`src/rtl/mem_access_unit.sv`:
```
// mem_access_unit: load/store initiator between the CPU datapath and DMem.
// Handles one request at a time. Sub-word stores become read-modify-write
// because DMem only writes whole words. Illegal, misaligned and out-of-range
// requests are answered with resp_err and never reach DMem.
//
// state  | meaning
// -------+-------------------------------------------------------------
// IDLE   | req_ready=1, waiting for a request
// RD     | dmem_re=1: load data or old word for a sub-word store
// WR     | dmem_we=1: full word (SW) or merged word (SB/SH) written
// RESP   | resp_valid=1 for one cycle, then back to IDLE
module mem_access_unit #(
  parameter int MEM_WORDS = 1024
) (
  input  logic        clk,
  input  logic        rst_n,
  input  logic        req_valid,
  output logic        req_ready,
  input  logic        req_we,
  input  logic [1:0]  req_size,
  input  logic        req_unsigned,
  input  logic [31:0] req_addr,
  input  logic [31:0] req_wdata,
  output logic        resp_valid,
  output logic [31:0] resp_rdata,
  output logic        resp_err,
  output logic        dmem_we,
  output logic        dmem_re,
  output logic [31:0] dmem_addr,
  output logic [31:0] dmem_wdata,
  input  logic [31:0] dmem_rdata
);

  localparam logic [31:0] LP_ADDR_LIMIT = 32'(MEM_WORDS * 4);

  localparam logic [1:0] LP_SZ_BYTE = 2'b00;
  localparam logic [1:0] LP_SZ_HALF = 2'b01;
  localparam logic [1:0] LP_SZ_WORD = 2'b10;
  localparam logic [1:0] LP_SZ_ILL  = 2'b11;

  typedef enum logic [1:0] {
    S_IDLE = 2'b00,
    S_RD   = 2'b01,
    S_WR   = 2'b10,
    S_RESP = 2'b11
  } state_t;

  state_t      r_state;
  logic        r_we;
  logic [1:0]  r_size;
  logic        r_unsigned;
  logic [31:0] r_addr;
  logic [31:0] r_wdata;

  logic        r_req_ready;
  logic        r_resp_valid;
  logic [31:0] r_resp_rdata;
  logic        r_resp_err;
  logic        r_dmem_we;
  logic        r_dmem_re;
  logic [31:0] r_dmem_addr;
  logic [31:0] r_dmem_wdata;

  logic        w_accept;
  logic        w_misalign;
  logic        w_illegal;
  logic        w_out_of_range;
  logic        w_req_err;
  logic [31:0] w_word_addr;
  logic [7:0]  w_load_byte;
  logic [15:0] w_load_half;
  logic [31:0] w_load_data;
  logic [31:0] w_merged;

  assign req_ready  = r_req_ready;
  assign resp_valid = r_resp_valid;
  assign resp_rdata = r_resp_rdata;
  assign resp_err   = r_resp_err;
  assign dmem_we    = r_dmem_we;
  assign dmem_re    = r_dmem_re;
  assign dmem_addr  = r_dmem_addr;
  assign dmem_wdata = r_dmem_wdata;

  // Legality of the incoming request, evaluated in the acceptance cycle
  always_comb begin
    w_accept       = req_valid && r_req_ready;
    w_illegal      = (req_size == LP_SZ_ILL);
    w_misalign     = ((req_size == LP_SZ_HALF) && req_addr[0]) ||
                     ((req_size == LP_SZ_WORD) && (req_addr[1:0] != 2'b00));
    w_out_of_range = (req_addr >= LP_ADDR_LIMIT);
    w_req_err      = w_illegal || w_misalign || w_out_of_range;
    w_word_addr    = {req_addr[31:2], 2'b00};
  end

  // Lane extraction and sign/zero extension of the word read in RD
  always_comb begin
    case (r_addr[1:0])
      2'd0:    w_load_byte = dmem_rdata[7:0];
      2'd1:    w_load_byte = dmem_rdata[15:8];
      2'd2:    w_load_byte = dmem_rdata[23:16];
      default: w_load_byte = dmem_rdata[31:24];
    endcase
    w_load_half = r_addr[1] ? dmem_rdata[31:16] : dmem_rdata[15:0];
    case (r_size)
      LP_SZ_BYTE: w_load_data = r_unsigned ? {24'h000000, w_load_byte}
                                           : {{24{w_load_byte[7]}}, w_load_byte};
      LP_SZ_HALF: w_load_data = r_unsigned ? {16'h0000, w_load_half}
                                           : {{16{w_load_half[15]}}, w_load_half};
      default:    w_load_data = dmem_rdata;
    endcase
  end

  // Replace only the addressed lane of the old word for SB/SH
  always_comb begin
    w_merged = dmem_rdata;
    case (r_size)
      LP_SZ_BYTE: begin
        case (r_addr[1:0])
          2'd0:    w_merged[7:0]   = r_wdata[7:0];
          2'd1:    w_merged[15:8]  = r_wdata[7:0];
          2'd2:    w_merged[23:16] = r_wdata[7:0];
          default: w_merged[31:24] = r_wdata[7:0];
        endcase
      end
      LP_SZ_HALF: begin
        if (r_addr[1]) begin
          w_merged[31:16] = r_wdata[15:0];
        end else begin
          w_merged[15:0] = r_wdata[15:0];
        end
      end
      default: w_merged = r_wdata;
    endcase
  end

  // Request sequencer; every output is a flop so DMem strobes are glitch-free
  always_ff @(posedge clk or negedge rst_n) begin
    if (!rst_n) begin
      r_state      <= S_IDLE;
      r_we         <= 1'b0;
      r_size       <= 2'b00;
      r_unsigned   <= 1'b0;
      r_addr       <= 32'h0;
      r_wdata      <= 32'h0;
      r_req_ready  <= 1'b1;
      r_resp_valid <= 1'b0;
      r_resp_rdata <= 32'h0;
      r_resp_err   <= 1'b0;
      r_dmem_we    <= 1'b0;
      r_dmem_re    <= 1'b0;
      r_dmem_addr  <= 32'h0;
      r_dmem_wdata <= 32'h0;
    end else begin
      case (r_state)
        S_IDLE: begin
          if (w_accept) begin
            r_we        <= req_we;
            r_size      <= req_size;
            r_unsigned  <= req_unsigned;
            r_addr      <= req_addr;
            r_wdata     <= req_wdata;
            r_req_ready <= 1'b0;
            if (w_req_err) begin
              r_state      <= S_RESP;
              r_resp_valid <= 1'b1;
              r_resp_err   <= 1'b1;
              r_resp_rdata <= 32'h0;
            end else if (req_we && (req_size == LP_SZ_WORD)) begin
              r_state      <= S_WR;
              r_dmem_we    <= 1'b1;
              r_dmem_addr  <= w_word_addr;
              r_dmem_wdata <= req_wdata;
            end else begin
              // Loads and sub-word stores both start by reading the word
              r_state      <= S_RD;
              r_dmem_re    <= 1'b1;
              r_dmem_addr  <= w_word_addr;
              r_dmem_wdata <= 32'h0;
            end
          end
        end
        S_RD: begin
          r_dmem_re <= 1'b0;
          if (r_we) begin
            r_state      <= S_WR;
            r_dmem_we    <= 1'b1;
            r_dmem_wdata <= w_merged;
          end else begin
            r_state      <= S_RESP;
            r_dmem_addr  <= 32'h0;
            r_resp_valid <= 1'b1;
            r_resp_err   <= 1'b0;
            r_resp_rdata <= w_load_data;
          end
        end
        S_WR: begin
          r_state      <= S_RESP;
          r_dmem_we    <= 1'b0;
          r_dmem_addr  <= 32'h0;
          r_dmem_wdata <= 32'h0;
          r_resp_valid <= 1'b1;
          r_resp_err   <= 1'b0;
          r_resp_rdata <= 32'h0;
        end
        default: begin
          r_state      <= S_IDLE;
          r_req_ready  <= 1'b1;
          r_resp_valid <= 1'b0;
          r_resp_err   <= 1'b0;
          r_resp_rdata <= 32'h0;
          r_dmem_we    <= 1'b0;
          r_dmem_re    <= 1'b0;
          r_dmem_addr  <= 32'h0;
          r_dmem_wdata <= 32'h0;
        end
      endcase
    end
  end

endmodule

```
`config.mk`:
```
export PLATFORM = asap7
export DESIGN_NAME = mem_access_unit
export DESIGN_NICKNAME = d
export VERILOG_FILES = /design/src/rtl/mem_access_unit.sv
export SDC_FILE = /design/constraint.sdc
export NUM_CORES = 1
export LEC_CHECK = 0
export ABC_AREA = 1
export BUFFER_PORTS_ARGS = -buffer_cell BUFx2_ASAP7_75t_R
export CAP_MARGIN = 10
export CORE_UTILIZATION = 40
export CORNER = TC
export DETAILED_ROUTE_END_ITERATION = 10
export GPL_TIMING_DRIVEN = 0
export SLEW_MARGIN = 20
export SYNTH_ARGS = -nofsm -noshare
export SYNTH_HDL_FRONTEND = slang
export SYNTH_SLANG_ARGS = --single-unit
```
`constraint.sdc`:
```
# times in ps, capacitances in fF
create_clock -name clk -period 410 [get_ports clk]
set_clock_uncertainty 5 [all_clocks]
set_input_delay 20.5 -clock clk [delete_from_list [all_inputs] [get_ports clk]]
set_output_delay 20.5 -clock clk [all_outputs]
set_load 1 [all_outputs]
```
==> metrics, run 1 <==
status complete, no violations; worst r2r src r_state[1]$_DFFE_PN0P_; Final HPWL DP 2.57 mm; critical path launch point type register; Register-to-Register Path Depth 8; biggest area contributors in the synthesized netlist DFFASRHQNx1_ASAP7_75t_R 43%, OAI21x1_ASAP7_75t_R 12%, NAND2x1_ASAP7_75t_R 11%; standard cell core area 302 µm²; max_cap viols 0; die boundary width 19.6 µm; Routed WL per cell 2.01 µm; shortest clock period the worst path allows after layout 341 ps; Worst path depth 8; synthesis warning total 1; instance count after placement with tap cells included 1,415; total negative setup slack 0 ps; static power due to leakage 130 nW; CTS tree done; post-synthesis cell area 123 µm²; worst endpoint data arrival time around 410 ps; post-detailed-routing wire length 3.37 mm; cell at the slowest stage of the critical path DFFASRHQNx1_ASAP7_75t_R; synthesized area per cell 0.131 µm²; number of buffers added on ports ~200; remaining global-route overflow 0; cell taking the most area after synthesis DFFASRHQNx1_ASAP7_75t_R; detailed-route DRC error count 0; H-tree depth 4; most frequent cell after synthesis INVx1_ASAP7_75t_R; first-pass GRT wire length 5.17 mm; clock tree root buffer cell BUFx4_ASAP7_75t_R; most frequent cells after synthesis 166 x INVx1_ASAP7_75t_R, 155 x NAND2x1_ASAP7_75t_R, 139 x DFFASRHQNx1_ASAP7_75t_R, 125 x OAI21x1_ASAP7_75t_R, 73 x NOR2x1_ASAP7_75t_R; Initial Util 0.408; Reg-to-Reg End resp_rdata[0]$_DFFE_PN0P_; largest vdd supply drop 4.52 mV; Synth Instances 945; total global-route track usage 0.108; Worst Setup SP r_state[1]$_DFFE_PN0P_; clock slew at reported path FFs 17 ps; Cell variety after synth 27; slew at the pin closest to its max-slew limit 111 ps; worst-case register-to-register setup slack 69 ps; total power divided by cell area 13,400 nW/µm²; n_diodes 0; fraction of post-synthesis cell area in the top cell type by area 0.427; Crit. End Element register; RePlAce Congestion 0.581; path type of the worst setup path reg2reg; share of flip-flops with an asynchronous set or reset 1.00; count of final max-slew check failures 0; worst min-delay path category in2reg; CP required just under 500 ps; pin count of the biggest net entering global routing 57; CTS sink cnt around 140; Rel. slew slack 0.652; DIE HEIGHT about 20 µm; Hold Slack 3.86 ps; count of endpoints failing hold in the final timing report 0; critical path peak fanout 10; largest incremental delay on the critical path 80 ps; Final Setup Violations 0; Via-to-Cell Ratio 6.24; ys flop type DFFASRHQNx1_ASAP7_75t_R; number of global-route vias before repair about 9,700; share of layout cells above drive strength 1 0.389; upper clock frequency limit 2.93 GHz; post-route antenna net violation count 0; RSZ-0062 raised after global routing false; Layout Nets 1,638; FF+latch count, synth 139; number of vias after detailed routing 10,465; total chip power 2.30 mW; post-synthesis to final-layout area growth 38.5%; Most common cell on crit path AND2x2_ASAP7_75t_R; family with the most delay on the worst path simple AND/OR/NAND/NOR gates; later-pin clock latency in the skew report 87 ps; starting DRC count in detailed routing 180; termination of the worst setup path resp_rdata[0]$_DFFE_PN0P_; Placement Rows 64; total die area 383 µm²; Crit path buffers/inverters 3; DRT Pass-1 Iters 3; Finished Layout Cells 1,676; fraction of the yosys area taken by sequential cells 0.427; number of top-level pins a little over 200; post-route clock period utilization 0.831; buffers from clock root to sink, at most 2; launch point of the worst hold path req_addr[29]; number of buffers created by CTS 17; Cell Chain, Critical Path AND2x2, AND2x2, INVx1, NAND2x1, AOI21x1, BUFx3, OAI22x1, BUFx2
-- placed cells by master (no fill, tap or decap), drive strengths merged --
cell type	count
TIELO	2
AOI22	7
OAI22	22
DFFASRHQN	139
AND2	44
OA211	1
AOI21	21
INV	184
NOR2	73
OR3	6
TIEHI	139
NAND2	157
CKINVDC	1
OAI21	125
AO21	60
BUF	502
AOI221	6
NAND3	3
AO22	5
OA21	34
NOR3	1
AND3	16
-- metal layers --
| metal | track usage | routed length [µm] | share of wire |
|---|---|---|---|
| M2 | 0.259 | 1330 | 0.39 |
| M3 | 0.210 | 1600 | 0.48 |
| M4 | 0.0310 | 322 | 0.096 |
| M5 | 0.0289 | 113 | 0.034 |
| M6 | 0 | 0 | 0 |
| M7 | 0 | 0 | 0 |
-- repair_timing --
action                    in CTS  in global routing
hold endpoints to repair     196                 18
setup buffers                  0                  0
hold buffers                 220                  7
resized for setup              0                  0
-- flip-flops by register name (all words and copies together) (netlist names) --
signal,flops
dmem_we,1
dmem_wdata,32
r_unsigned,1
r_state,2
dmem_addr,30
resp_valid,1
r_addr,2
dmem_re,1
r_size,2
r_we,1
resp_rdata,32
resp_err,1
req_ready,1
r_wdata,32
-- stage by stage --
stage	setup WS (ps)	util	instance area, µm²
4_1_cts	67.7	0.562	170
3_5_place_dp	78.5	0.492	149
2_1_floorplan	117	-	130
5_1_grt	53.7	0.566	171
6_report	69.2	0.566	171
3_3_place_gp	15.6	0.489	148
-- where the power goes --
group | internal, mW | switching (mW)
logic | 0.521 | 0.781
registers | 0.510 | 0.0895
clock network | 0.213 | 0.181
-- cell type report --
class                   instances  area, µm²
plain buffers                  49       4.21
clock buffers                  21       3.99
clock inverters                11       1.24
fillers                      1744        131
inverters                     174       7.74
multi-input cells             581       58.7
flip-flops and latches        139       52.7
well taps                     128       3.73
tie cells                     141       6.17
repair buffers                432       32.5
-- how the worst min path moves through the flow --
stage | to | slack (ps) | depth (start not counted)
floorplan | req_ready$_DFFE_PN1P_ | -11 | 0
CTS | dmem_addr[2]$_DFFE_PN0P_ | 0.2 | 6
global placement | dmem_addr[11]$_DFFE_PN0P_ | 42 | 3
detailed placement | dmem_wdata[21]$_DFFE_PN0P_ | 35 | 1
global route | r_wdata[20]$_DFFE_PN0P_ | 0.1 | 5
finish | resp_err$_DFFE_PN0P_ | 4 | 7
-- worst reg2reg max path: stages, from the launching register on --
cell and delay, ps:
DFFASRHQNx1_ASAP7_75t_R 80, AND2x2_ASAP7_75t_R 45, AND2x2_ASAP7_75t_R 32, INVx1_ASAP7_75t_R 14
NAND2x1_ASAP7_75t_R 12, AOI21x1_ASAP7_75t_R 50, BUFx3_ASAP7_75t_R 54, OAI22x1_ASAP7_75t_R 20
BUFx2_ASAP7_75t_R 22
-- logic make-up (layout without fill, tap and decap cells) --
logic type | count (synthesis) | count (layout) | share of synthesized area
buffers and inverters | 223 | 687 | 0.0969
AND/OR/NAND/NOR | 300 | 300 | 0.216
other | 2 | 141 | 0.000709
flip-flops | 139 | 139 | 0.427
AO/OA/AOI/OAI | 281 | 281 | 0.259
No activity file was read; power rests on OpenSTA's default activity.
==> inputs of run 2 (changes only) <==
==> constraint.sdc (replaced) <==
# times in ps, capacitances in fF
create_clock -name clk -period 320 [get_ports clk]
set_clock_uncertainty 5 [all_clocks]
set_input_delay 16 -clock clk [delete_from_list [all_inputs] [get_ports clk]]
set_output_delay 16 -clock clk [all_outputs]
set_load 1 [all_outputs]
==> metrics, run 2 (synthesis gave the netlist of run 1 again) <==
status complete, no violations; most common cell after layout, fill and taps aside BUFx2_ASAP7_75t_R; M4 WL 330 µm; remaining global-route overflow 0; standard cell core area 302 µm²; Layout Nets 1,679; M4 demand-to-capacity share in global routing 0.0311; Placement Rows 64; number of buffers added on ports about 200; total die area around 380 µm²; count of endpoints failing hold in the final timing report 0; upper clock frequency limit 3.15 GHz; post-synthesis to final-layout area growth 41.2%; RePlAce Congestion 0.581; Via-to-Cell Ratio 6.20; first-pass GRT wire length 5.21 mm; detailed-route DRC error count 0; clock slew at reported path FFs 17 ps; path type of the worst setup path reg2reg; buffers from clock root to sink, at most 2; die boundary width 19.6 µm; DIE HEIGHT 19.6 µm; Hold Slack 0.668 ps; share of layout cells above drive strength 1 0.405; count of filler cells inserted in the layout about 1,700; starting DRC count in detailed routing 168; CP required 381 ps; CTS tree done; number of buffers created by CTS 17; sequential cell area in the final layout roughly 53 µm²; Rel. slew slack 0.647; routed length on M3 between 1.5 and 2 mm; Routed WL per cell 1.98 µm; max_cap viols 0; busiest layer in global routing M2; number of vias after detailed routing roughly 11,000; area used by multi-input combinational logic about 59 µm²; largest vdd supply drop around 5.5 mV; post-route clock period utilization 0.992; n_diodes 0; number of global-route vias before repair around 9,900; critical path launch point type register; Initial Util 0.408; Final HPWL DP 2.57 mm; DRT Pass-1 Iters 3; CTS sink cnt approximately 140; M2 usage in global routing 0.257; later-pin clock latency in the skew report 87 ps; total global-route track usage 0.109; post-detailed-routing wire length 3.40 mm; static power due to leakage 134 nW; total negative setup slack 0 ps; leading cell types in the layout, fill and taps excluded 485 x BUFx2_ASAP7_75t_R, 166 x INVx1_ASAP7_75t_R, 155 x NAND2x1_ASAP7_75t_R; wire length on M2 1.32 mm; RSZ-0062 raised after global routing true; critical path peak fanout 10; H-tree depth 4; total chip power 2.98 mW; worst min-delay path category in2reg; instance count after placement with tap cells included ~1,400; worst endpoint data arrival time 379 ps; Finished Layout Cells 1,717; number of top-level pins 204; clock tree root buffer cell BUFx4_ASAP7_75t_R; Crit. End Element register; slew at the pin closest to its max-slew limit 113 ps; total power divided by cell area 17,100 nW/µm²; M3 capacity usage during global routing 0.215; Final Setup Violations 0; pin count of the biggest net entering global routing 57; count of final max-slew check failures 0; shortest clock period the worst path allows after layout 318 ps; post-route antenna net violation count 0
[run 2: cell count changes in the layout (fill, tap and decap cells not counted)]
cell / change
AND3x1_ASAP7_75t_R: -1
AND3x2_ASAP7_75t_R: +1
BUFx2_ASAP7_75t_R: +28
BUFx3_ASAP7_75t_R: +12
BUFx6f_ASAP7_75t_R: +1
INVx2_ASAP7_75t_R: -1
INVx3_ASAP7_75t_R: +1
[run 2: critical path, cell delays in order (launching register included)]
cell and delay (ps):
DFFASRHQNx1_ASAP7_75t_R 69, BUFx3_ASAP7_75t_R 37, NOR2x1_ASAP7_75t_R 41, INVx3_ASAP7_75t_R 33, OA21x2_ASAP7_75t_R 30, OA21x2_ASAP7_75t_R 23, OAI21x1_ASAP7_75t_R 13, NAND2x1_ASAP7_75t_R 17
NAND2x1_ASAP7_75t_R 12, NAND2x1_ASAP7_75t_R 14
[run 2: area by class of cell]
type,instances,share of cell area
Buffer,49,0.0243
Clock buffer,21,0.0229
Clock inverter,11,0.00711
Inverter,174,0.0445
Multi-Input combinational cell,581,0.337
Sequential cell,139,0.302
Tap cell,128,0.0214
Tie cell,141,0.0354
Timing Repair Buffer,473,0.205
[run 2: power breakdown]
| part | total (mW) | leakage [nW] | switching, mW | internal, mW |
|---|---|---|---|---|
| sequential | 0.767 | 21.7 | 0.114 | 0.653 |
| combinational | 1.71 | 105 | 1.01 | 0.696 |
| clock | 0.505 | 7.13 | 0.232 | 0.273 |
[run 2: final timing paths]
kind	start	endpoint	slack [ps]	cells past startpoint
max	r_addr[1]$_DFFE_PN0P_	dmem_wdata[29]$_DFFE_PN0P_	2	9
min	req_addr[31]	resp_err$_DFFE_PN0P_	0.7	6
max reg2reg	r_addr[1]$_DFFE_PN0P_	dmem_wdata[29]$_DFFE_PN0P_	2	9
min reg2reg	dmem_wdata[27]$_DFFE_PN0P_	dmem_wdata[27]$_DFFE_PN0P_	51	1
max in group asynchronous	rst_n	dmem_wdata[1]$_DFFE_PN0P_	195	8
min in group asynchronous	rst_n	dmem_wdata[10]$_DFFE_PN0P_	7	6
[run 2: routing by layer]
layer	up-vias	share of wire
M1	4096	-
M2	5776	0.39
M3	652	0.48
M4	129	0.097
M5	0	0.034
M6	0	0
M7	-	0
[run 2: timing repair]
item,4_1_cts,5_1_grt
hold buffers,250,7
pin swaps,1,1
resized for setup,1,3
endpoints found under the setup margin,15,30
setup buffers,4,7
hold endpoints to repair,198,20
[run 2: stage by stage]
step | util | instance area, µm² | setup slack, ps
after CTS | 0.571 | 173 | 0.377
final | 0.576 | 174 | 2.44
after floorplan | - | 130 | 26.7
after global placement | 0.489 | 148 | -69.9
after detailed placement | 0.492 | 149 | -11.5
after global routing | 0.576 | 174 | -7.19
==> inputs of run 3 (changes only) <==
--- a/config.mk
+++ b/config.mk
@@ -5,7 +5,6 @@
 export SDC_FILE = /design/constraint.sdc
 export NUM_CORES = 1
 export LEC_CHECK = 0
-export ABC_AREA = 1
 export BUFFER_PORTS_ARGS = -buffer_cell BUFx2_ASAP7_75t_R
 export CAP_MARGIN = 10
 export CORE_UTILIZATION = 40
==> metrics, run 3 <==
upper clock frequency limit 3.22 GHz; fraction of the yosys area taken by sequential cells 0.465; Finished Layout Cells ~1,500; share of layout cells above drive strength 1 0.485; shortest clock period the worst path allows after layout between 300 and 400 ps; biggest area contributors in the synthesized netlist DFFASRHQNx1_ASAP7_75t_R 47%, AO21x1_ASAP7_75t_R 6.3%, AO222x2_ASAP7_75t_R 6.3%; DRT Pass-1 Iters 5; total cell area at the placement stage 139 µm²; leading cell types in the layout, fill and taps excluded 468 x BUFx2_ASAP7_75t_R, 139 x DFFASRHQNx1_ASAP7_75t_R, 139 x TIEHIx1_ASAP7_75t_R; largest vdd supply drop 6.10 mV; M4 WL roughly 410 µm; routed length on M3 1.69 mm; Layout Nets 1,486; final instance area 161 µm²; instance count after placement with tap cells included 1,264; Final Setup Violations 0; remaining global-route overflow 0; buffers from clock root to sink, at most 2; post-route antenna net violation count 0; count of final max-slew check failures 0; total die area 354 µm²; fraction of post-synthesis cell area in the top cell type by area 0.465; count of filler cells inserted in the layout around 1,600; first-pass GRT wire length 5.29 mm; post-synthesis cell area 113 µm²; Placement Rows 62; RSZ-0062 raised after global routing false; pin count of the biggest net entering global routing 53; later-pin clock latency in the skew report ~86 ps; ys flop type DFFASRHQNx1_ASAP7_75t_R; CTS sink cnt roughly 140; number of global-route vias before repair approximately 9,600; clock tree root buffer cell BUFx4_ASAP7_75t_R; Crit. End Element register; max_cap viols 0; Hold Slack 3.50 ps; total chip power 2.81 mW; clock slew at reported path FFs roughly 17 ps; CP required 394 ps; synthesized area per cell about 0.14 µm²; Cell variety after synth 34; slew at the pin closest to its max-slew limit around 96 ps; number of vias after detailed routing 10,670; worst endpoint data arrival time ~380 ps; post-synthesis to final-layout area growth 42.3%; Routed WL per cell 2.31 µm; total power divided by cell area 17,500 nW/µm²; path type of the worst setup path reg2reg; critical path peak fanout 10; detailed-route DRC error count 0; starting DRC count in detailed routing 275; DIE HEIGHT 18.8 µm; Rel. slew slack 0.699; Final HPWL DP 2.61 mm; worst min-delay path category in2reg; critical path launch point type register; static power due to leakage 122 nW; H-tree depth 4; die boundary width 18.8 µm; cell taking the most area after synthesis DFFASRHQNx1_ASAP7_75t_R; DR top layer M5; synthesis warning total 1; number of buffers added on ports 201; total global-route track usage 0.119; Initial Util 0.403; wire length on M2 1.28 mm; CTS tree done; share of flip-flops with an asynchronous set or reset 1.00; post-route clock period utilization 0.970; FF+latch count, synth 139; n_diodes 0; most common cell after layout, fill and taps aside BUFx2_ASAP7_75t_R; RePlAce Congestion 0.592; Synth Instances between 700 and 800; standard cell core area 281 µm²; number of top-level pins 204; count of endpoints failing hold in the final timing report 0; Via-to-Cell Ratio 7.02; number of buffers created by CTS 17; status complete, no violations; most frequent cells after synthesis 139 x DFFASRHQNx1_ASAP7_75t_R, 139 x INVx1_ASAP7_75t_R, 82 x AO21x1_ASAP7_75t_R, 75 x AND2x2_ASAP7_75t_R, 56 x BUFx2_ASAP7_75t_R; post-detailed-routing wire length around 3.5 mm; final design utilization 0.573
run 3: changes by cell type after synthesis, moves of 14 or more:
| cell | before | now |
|---|---|---|
| AO222x2_ASAP7_75t_R | 0 | 41 |
| OAI22x1_ASAP7_75t_R | 22 | 0 |
| OR3x1_ASAP7_75t_R | 6 | 22 |
| INVx1_ASAP7_75t_R | 166 | 139 |
| NAND2x1_ASAP7_75t_R | 155 | 16 |
| AND2x2_ASAP7_75t_R | 43 | 75 |
| AOI21x1_ASAP7_75t_R | 21 | 3 |
| OAI21x1_ASAP7_75t_R | 125 | 15 |
| OR4x1_ASAP7_75t_R | 0 | 16 |
| AO21x1_ASAP7_75t_R | 60 | 82 |
| AO32x1_ASAP7_75t_R | 0 | 51 |
| AO221x1_ASAP7_75t_R | 0 | 14 |
| NOR2x1_ASAP7_75t_R | 73 | 15 |
| BUFx2_ASAP7_75t_R | 29 | 56 |
run 3: cells by family after synthesis:
logic type / after synthesis / share of synthesized area
simple gates: 186 / 0.150
compound gates: 264 / 0.282
other cells: 2 / 0.000772
buf+inv: 207 / 0.102
flops: 139 / 0.465
run 3: cell type report:
| type | count | area (µm²) | share of cell area |
|---|---|---|---|
| Sequential cell | 139 | 52.7 | 0.327 |
| Multi-Input combinational cell | 450 | 49.0 | 0.304 |
| Timing Repair Buffer | 427 | 32.4 | 0.201 |
| Tie cell | 141 | 6.17 | 0.0383 |
| Inverter | 140 | 6.15 | 0.0382 |
| Buffer | 67 | 5.54 | 0.0344 |
| Tap cell | 124 | 3.62 | 0.0224 |
| Clock buffer | 18 | 3.44 | 0.0214 |
| Clock inverter | 13 | 2.19 | 0.0136 |
run 3: worst paths after layout:
kind / cells past startpoint / endpoint / startpoint / slack, ps
min: 5 / r_size[0]$_DFFE_PN0P_ / req_size[0] / 3
min reg2reg: 1 / dmem_wdata[27]$_DFFE_PN0P_ / dmem_wdata[27]$_DFFE_PN0P_ / 51
max reg2reg: 7 / resp_rdata[31]$_DFFE_PN0P_ / r_addr[0]$_DFFE_PN0P_ / 10
max: 7 / resp_rdata[31]$_DFFE_PN0P_ / r_addr[0]$_DFFE_PN0P_ / 10
min in group asynchronous: 6 / dmem_wdata[25]$_DFFE_PN0P_ / rst_n / 6
max in group asynchronous: 8 / resp_rdata[4]$_DFFE_PN0P_ / rst_n / 190
run 3: worst max-delay path, cell delays in order (launching register included):
cell and delay (ps):
DFFASRHQNx1_ASAP7_75t_R 69, INVx1_ASAP7_75t_R 40, AND2x2_ASAP7_75t_R 36, AO32x1_ASAP7_75t_R 33, BUFx6f_ASAP7_75t_R 22, BUFx6f_ASAP7_75t_R 22
AO222x2_ASAP7_75t_R 41, AO32x1_ASAP7_75t_R 33
run 3: metrics by stage:
stage,setup slack [ps],setup TNS (ps)
after global placement,-72.1,-294
final,9.71,0
after floorplan,21.2,0
after global routing,0.468,0
after CTS,2.75,0
after detailed placement,-12.3,-289
run 3: metal layers:
layer | GRT usage | vias up
M5 | 0.0341 | 0
M7 | 0 | -
M6 | 0 | 0
M1 | - | 3888
M2 | 0.281 | 5767
M4 | 0.0379 | 140
M3 | 0.230 | 875
run 3: where the power goes:
part	internal, mW	total (mW)	switching, mW
clock	0.246	0.489	0.242
combinational	0.747	1.56	0.813
sequential	0.661	0.764	0.103
run 3: repair_timing:
| action | CTS | global route |
|---|---|---|
| gates resized for setup | 5 | 5 |
| pin swaps | 0 | 1 |
| hold endpoints to repair | 169 | 14 |
| hold buffers | 211 | 8 |
| endpoints found under the setup margin | 49 | 59 |
| setup buffers | 0 | 3 |
